--- src/rtl/alu_arbiter.sv ---
// alu_arbiter
//   Shares one combinational ALU among NUM_REQ requesters. At most one
//   pending request is granted per cycle. The granted operation and operands
//   are driven to the ALU, and the ALU result is captured into a one-entry
//   response register tagged with the requester index.
//
// Parameters
//   DATA_WIDTH - operand/result width
//   NUM_REQ    - number of requesters (2..8)
//   ID_WIDTH   - derived, clog2(NUM_REQ), minimum 1
//
// Ports
//   clock, reset                  - clock, asynchronous active-high reset
//   req_valid / req_ready         - per-requester request / grant (one-hot or 0)
//   req_operation/_operand_A/_B   - packed per-requester payload slices
//   alu_operation/_operand_A/_B   - drive to the shared ALU
//   alu_result                    - combinational result from the ALU
//   resp_valid/_id/_result        - registered response
//   resp_ready                    - consumer accepts the response
//
// Configuration macro
//   ALU_ARBITER_FIXED_PRIORITY_EN - when defined, the lowest index always wins
//                                   and no round-robin pointer is kept.
module alu_arbiter #(
  parameter int DATA_WIDTH = 32,
  parameter int NUM_REQ    = 4,
  localparam int ID_WIDTH  = (NUM_REQ > 2) ? $clog2(NUM_REQ) : 1
) (
  input  logic                          clock,
  input  logic                          reset,
  input  logic [NUM_REQ-1:0]            req_valid,
  output logic [NUM_REQ-1:0]            req_ready,
  input  logic [6*NUM_REQ-1:0]          req_operation,
  input  logic [DATA_WIDTH*NUM_REQ-1:0] req_operand_A,
  input  logic [DATA_WIDTH*NUM_REQ-1:0] req_operand_B,
  output logic [5:0]                    alu_operation,
  output logic [DATA_WIDTH-1:0]         alu_operand_A,
  output logic [DATA_WIDTH-1:0]         alu_operand_B,
  input  logic [DATA_WIDTH-1:0]         alu_result,
  output logic                          resp_valid,
  output logic [ID_WIDTH-1:0]           resp_id,
  output logic [DATA_WIDTH-1:0]         resp_result,
  input  logic                          resp_ready
);

  logic [5:0]            w_op [NUM_REQ];
  logic [DATA_WIDTH-1:0] w_a  [NUM_REQ];
  logic [DATA_WIDTH-1:0] w_b  [NUM_REQ];

  generate
    for (genvar gi = 0; gi < NUM_REQ; gi++) begin : g_unpack
      assign w_op[gi] = req_operation[6*gi +: 6];
      assign w_a[gi]  = req_operand_A[DATA_WIDTH*gi +: DATA_WIDTH];
      assign w_b[gi]  = req_operand_B[DATA_WIDTH*gi +: DATA_WIDTH];
    end
  endgenerate

  logic                  r_resp_valid;
  logic [ID_WIDTH-1:0]   r_resp_id;
  logic [DATA_WIDTH-1:0] r_resp_result;

  logic                  w_can_issue;
  logic                  w_grant_any;
  logic [ID_WIDTH-1:0]   w_grant_id;
  logic [ID_WIDTH-1:0]   w_ptr;
  logic [ID_WIDTH-1:0]   w_sel;

`ifdef ALU_ARBITER_FIXED_PRIORITY_EN
  assign w_ptr = '0;
`else
  logic [ID_WIDTH-1:0] r_ptr;
  logic [ID_WIDTH-1:0] w_ptr_next;

  assign w_ptr      = r_ptr;
  assign w_ptr_next = (w_grant_id == ID_WIDTH'(NUM_REQ - 1)) ? '0
                                                             : w_grant_id + ID_WIDTH'(1);

  always_ff @(posedge clock or posedge reset) begin
    if (reset) begin
      r_ptr <= '0;
    end else if (w_grant_any) begin
      r_ptr <= w_ptr_next;
    end
  end
`endif

  // A new result may be captured when the register is empty or being drained.
  assign w_can_issue = !r_resp_valid || resp_ready;

  // Scan offsets from farthest to nearest so the entry closest to the pointer
  // is the last (winning) assignment. Wrap is done by subtraction so that
  // non-power-of-two NUM_REQ works.
  always_comb begin
    int idx;
    w_grant_any = 1'b0;
    w_grant_id  = '0;
    idx         = 0;
    for (int k = NUM_REQ - 1; k >= 0; k--) begin
      idx = int'(w_ptr) + k;
      if (idx >= NUM_REQ) idx = idx - NUM_REQ;
      if (req_valid[ID_WIDTH'(idx)]) begin
        w_grant_any = 1'b1;
        w_grant_id  = ID_WIDTH'(idx);
      end
    end
    // Reset gating keeps req_ready low while reset is held even though the
    // registers already show an empty response slot.
    if (!w_can_issue || reset) begin
      w_grant_any = 1'b0;
    end
  end

  assign req_ready = w_grant_any ? (NUM_REQ'(1) << w_grant_id) : '0;

  // With no grant the ALU sees slice ptr; values are don't-care.
  assign w_sel         = w_grant_any ? w_grant_id : w_ptr;
  assign alu_operation = w_op[w_sel];
  assign alu_operand_A = w_a[w_sel];
  assign alu_operand_B = w_b[w_sel];

  always_ff @(posedge clock or posedge reset) begin
    if (reset) begin
      r_resp_valid  <= 1'b0;
      r_resp_id     <= '0;
      r_resp_result <= '0;
    end else if (w_grant_any) begin
      r_resp_valid  <= 1'b1;
      r_resp_id     <= w_grant_id;
      r_resp_result <= alu_result;
    end else if (resp_ready) begin
      r_resp_valid  <= 1'b0;
    end
  end

  assign resp_valid  = r_resp_valid;
  assign resp_id     = r_resp_id;
  assign resp_result = r_resp_result;

endmodule

--- config.mk ---
export PLATFORM = ihp-sg13g2
export DESIGN_NAME = alu_arbiter
export DESIGN_NICKNAME = d
export VERILOG_FILES = /design/src/rtl/alu_arbiter.sv
export SDC_FILE = /design/constraint.sdc
export NUM_CORES = 1
export LEC_CHECK = 0
export ABC_AREA = 1
export BUFFER_PORTS_ARGS = -buffer_cell sg13g2_buf_2
export CAP_MARGIN = 30
export CORE_MARGIN = 18
export CORE_UTILIZATION = 49
export DETAILED_ROUTE_END_ITERATION = 10
export GPL_TIMING_DRIVEN = 0
export PLACE_DENSITY = 0.95
export SYNTH_ARGS = -nofsm -noshare
export SYNTH_HDL_FRONTEND = slang
export SYNTH_SLANG_ARGS = --single-unit
--- constraint.sdc ---
create_clock -name clock -period 3.9 [get_ports clock]
set_input_delay 0.975 -clock clock [delete_from_list [all_inputs] [get_ports clock]]
set_output_delay 0.975 -clock clock [all_outputs]
set_load 0.01 [all_outputs]
; Yosys cells after proc, flatten, opt, wreduce, memory -nomap -nowiden
; Index checks and enable logic that the tools add are counted.
[classes]
n_addsub = 8
mul = 0
div_mod_pow = 0
n_lt_le_gt_ge = 9
eq_ne = 1
shift = 1
n_mux = 39
bitwise_logic = 1
reduce_logical = 5
[op_table]
columns = operator, count
row1 = binary-select mux 32 bit (select 2 bit), 2
row2 = two-way mux 32 bit, 4
row3 = two-way mux 2 bit, 10
row4 = < comparator 2 x 4 -> 1 bit (second input constant), 4
row5 = two-way mux 1 bit, 15
row6 = binary-select mux 6 bit (select 2 bit), 1
row7 = >= comparator 3 bit (second input constant), 4
row8 = two-way mux 6 bit, 2
row9 = binary-select mux 1 bit (select 2 bit), 4
row10 = subtractor 2 x 1 -> 2 bit (second input constant), 4
row11 = adder 2 x 2 -> 3 bit (second input constant), 2
row12 = two-way mux 4 bit, 1
row13 = left shift 1 x 2 -> 4 bit (first input constant), 1
row14 = adder 2 x 1 -> 3 bit (second input constant), 1
row15 = >= comparator 2 x 3 -> 1 bit (second input constant), 1
row16 = NOT 2 -> 3 bit, 1
row17 = adder 2 x 1 -> 2 bit (second input constant), 1
row18 = == test 2 bit (second input constant), 1
row19 = zero test 1 bit, 2
row20 = logical OR 1 bit, 2
row21 = nonzero test 2 bit, 1
[word_totals]
ff_bits = 37
latch_bits = 0
ramBits = 0
romBits = 0
in_bits = 319
elab_cells = 68
memories = 0

; Depth between registers and ports, before layout
[depth]
depth_word = 16
mapped_depth = 19
ltp_nobuf = 14

; Least setup slack after synthesis
; OpenSTA, ideal clock, no wires.
[synth_path]
path_kind = in2out
startpoint = in req_valid[2]
endpoint = out alu_operand_A[0]
arrival_time_ps = 1924
path_slack_ps = 1001
stages = 17
path_cell_list = nand2_1 -> nand2_2 -> nand2_2 -> nand2_2 -> nand2_2 -> nand2_1 -> nand2_1 -> nand2_2 -> nand2_2 -> buf_8 -> nand2_2 -> buf_8 -> buf_16 -> buf_16 -> nand2_2 -> nand3_1 -> nand2_1
[synth_between]
elab_chain_len = 13
word_cells_on_any_way = 26
classes_between = 25 x mux / 1 x bitwise
[synth_rtl]
columns = item, line
row1 = "start, declared", 31  ; input logic [NUM_REQ-1:0] req_valid,
row2 = binary-select mux 1 bit (select 2 bit), 101  ; if (req_valid[ID_WIDTH'(idx)]) begin
row3 = two-way mux 1 bit (implied by the code) (2 in series), 101
row4 = two-way mux 1 bit (4 in series), 101
row5 = two-way mux 1 bit, 108  ; if (!w_can_issue || reset) begin
row6 = two-way mux 2 bit *, 116  ; assign w_sel = w_grant_any ? w_grant_id : w_ptr;
row7 = NOT 2 -> 3 bit (implied by the code) *, 118  ; assign alu_operand_A = w_a[w_sel];
row8 = binary-select mux 32 bit (select 2 bit) *, 118
row9 = two-way mux 32 bit (implied by the code) * (2 in series), 118
row10 = "end, declared", 37  ; output logic [DATA_WIDTH-1:0] alu_operand_A,
; Mark *: on every way between the ends. The rest lies on a longest branch, timed or not. The select of a mux whose other input is x is not followed.

; Final worst setup path
[layout_path]
startpoint = in req_valid[1]
endpoint = out alu_operation[1]
[layout_between]
elab_chain_len = 13
word_cells_on_any_way = 26
classes_between = 25 x mux / 1 x bitwise
[layout_rtl]
columns = item, line
row1 = binary-select mux 1 bit (select 2 bit), 101
row2 = two-way mux 1 bit (implied by the code) (2 in series), 101
row3 = two-way mux 1 bit (4 in series), 101
row4 = two-way mux 1 bit, 108
row5 = two-way mux 2 bit *, 116
row6 = NOT 2 -> 3 bit (implied by the code) *, 117  ; assign alu_operation = w_op[w_sel];
row7 = binary-select mux 6 bit (select 2 bit) *, 117
row8 = two-way mux 6 bit (implied by the code) * (2 in series), 117
row9 = "end, declared", 36  ; output logic [5:0] alu_operation,
; Marks and branches as above.

==> impl_metrics.yaml <==
cts:
  cts_made_buffers: 9
  clkSinkCount: 37
  clk_pin_slew_worst_paths_ns: 0.03
  h-tree-depth: 3
  tritoncts: "built"
  insertion_delay_ns: 0.17
  cts_buffer_depth: 2
  root_buffer: "buf_8"
grt:
  grt_usage: 0.1577
  grt_max_degree: 9
  grt_pass1_vias: 7307
  grt_antenna_before_repair: 0
  grt-ovfl-total: 0
  grt_pass1_wl_um: 55140
detailed_routing:
  ant_nets: 0
  drt_iter0_markers: 628
  wl_metal2_um: 19030
  firstDrtPassIters: 4
  num_vias: 7701
  metal3_wirelength_um: 17130
  drc_errors: 0
  drt-total-wl_um: 38800
  wl_metal4_um: 2609
  wl_per_cell_um: 27.48
  viasPerCell: 5.454
sta:
  tightest_slew_ns: 0.2844
  finalSetupTns_ns: 0
  rsz0062_at_grt: "false"
  relSlewSlack: 0.8866
  hold_violations: 0
  finClkSkew_ns: 0.003327
  fmax_mhz: 270.6
  whs_ns: 0.3062
  maxSlewViolCount: 0
  drv_fanout: 0
  min_period_over_period: 0.9476
  report.final.setup_viol: 0
  fin_ws_ns: 0.2045
  min_period_ns: 3.695
setup_path:
  cpMaxStageDelayCell: "buf_1"
  cp-start-kind: "input pin"
  cp.buffers_inverters: 9
  cpMostUsedCell: "buf_2"
  crit_type: "input pin to primary output"
  path_delay_family: "buffers and inverters"
  end_kind: "primary output"
  required_ns: 2.92
  crit_fanout: 8
  cp.arrival_ns: 2.72
  crit_path_max_incr_delay_ns: 0.19
  crit_path_cell_trace: "buf_2, nor2_2, nor2_1, nor2_2, nand2_1, nand2_2, buf_8, buf_2, nand2_1, buf_4, buf_8, buf_1, buf_2, buf_1, nand3_1, nand3_1, nand2_1, buf_2"
layout:
  drive_gt1_frac: 0.4433
  nets: 1730
  finalInstanceArea_sq_um: 14520
  final_cells: 1412
  mostFrequentLayoutCells: "buf_2 (472), nand3_1 (283), inv_1 (223), nand2_2 (82), nand2_1 (81)"
  area_delta_synth_final_pct: 47.32
  antennaDiodeCount: 0
  final_common_cell: "buf_2"
  final_util: 0.7355
yosys:
  synth_area_sq_um: 9854
  synth_flop_cell: "dfrbpq_1"
  ys_seq_elements: 37
  postSynthAreaPerCell_sq_um: 10.92
  synth_nets: 1221
  ys_warn_count: 1
  syn_inst: 902
  ys_types: 26
  ys_seq_area_frac: 0.1839
  synth_top_area_share: 0.2605
  yosysTopAreaCell: "nand3_1"
  ys_top_cells_by_area: "nand3_1 (26%), dfrbpq_1 (18%), inv_1 (12%)"
place:
  dpl_worst_slack_ns: -0.4537
  gp_congestion: 0.6677
  io_buffer_count: 427
  dpl.hpwl_um: 33690
  placedCellCount: 1400
  dpl-instance-area_sq_um: 14240
flow_run:
  maxCapViolCount: 0
status:
  outcome: "finished, final reports clean"
floorplanning:
  start_util: 0.4993
  rows: 37
  io_pins: 428
  die_x_um: 177.8
  coreArea_sq_um: 19740
  die_area_sq_um: 31620
  nWellTaps: 0
  die_y_um: 177.8
worst_hold_path:
  min_path_type: "flip-flop to flip-flop"
power_and_ir_drop:
  powerDensity_nw_per_um2: 297.4
  max-vdd-ir-drop_mv: 7.482
  finalPower_mw: 4.317
  power_leakage_nw: 448.4
cell families (layout without fill, tap and decap cells):
logic type / after synthesis / in the layout / share of synthesized area
buf+inv: 290 / 800 / 0.2375
flops: 37 / 37 / 0.1839
xor+xnor: 2 / 2 / 0.002946
compound gates: 4 / 4 / 0.004419
simple gates: 537 / 537 / 0.5122
mux: 32 / 32 / 0.05892
sequential cells by signal, indices dropped and copies added, names as in the netlist:
name         cells
r_ptr            2
resp_id          2
resp_result     32
resp_valid       1
per-layer routing:
metal | share of wire | global-route usage
Metal2 | 0.49 | 0.3988
Metal3 | 0.44 | 0.2462
Metal4 | 0.067 | 0.003158
Metal5 | 0.00062 | 0
worst register-to-register path: stages (launching register included):
cell,delay (ns)
dfrbpq_1,0.21
buf_16,0.09
buf_1,0.24
xor2_1,0.21
nand2_2,0.08
nand2_2,0.04
nand2_2,0.05
nand2_1,0.04
nand2_1,0.07
nand2_2,0.06
nand2_2,0.06
buf_8,0.08
buf_2,0.13
buf_8,0.11
buf_2,0.12
buf_4,0.10
buf_1,0.13
nor2_1,0.11
nand2b_1,0.09
layout make-up:
cell class | count | area, sq um
multi-input cells | 575 | 5701
fillers | 968 | 5220
repair buffers | 498 | 4434
flip-flops and latches | 37 | 1813
inverters | 222 | 1227
plain buffers | 68 | 1114
clock buffers | 9 | 212.3
clock inverters | 3 | 16.33
worst paths after layout:
path | startpoint | cells after the start | slack (ns) | to
setup / recovery | req_valid[1] | 18 | 0.20 | alu_operation[1]
hold reg to reg | resp_id[1] | 1 | 0.31 | resp_id[1]
hold / removal | resp_id[1] | 1 | 0.31 | resp_id[1]
min in group asynchronous | reset | 3 | 1.15 | resp_result[26]
max in group asynchronous | reset | 5 | 2.16 | resp_result[28]
setup reg to reg | r_ptr[0] | 18 | 1.76 | r_ptr[1]
Yosys cell counts, types with 2 or more instances:
cell type,number
nor2_1,8
inv_1,220
nand2_1,81
nand3_1,283
buf_8,5
nand2_2,82
mux2_1,32
nor2_2,8
buf_2,33
a21o_1,2
dfrbpq_1,37
nand2b_2,30
buf_4,3
nand2b_1,41
buf_1,15
buf_16,12
power by group:
group / switching, mW / total [mW] / internal (mW)
logic: 1.80 / 3.33 / 1.53
registers: 0.0471 / 0.709 / 0.662
clock network: 0.106 / 0.278 / 0.172
total: 1.95 / 4.32 / 2.36
what timing repair did:
action	4_1_cts	5_1_grt
resized for setup	5	12
hold endpoints to repair	0	0
cloned	0	0
setup buffers	0	0
endpoints found under the setup margin	50	58
hold buffers	0	0
Note: power is estimated with default switching activity, not from simulation.
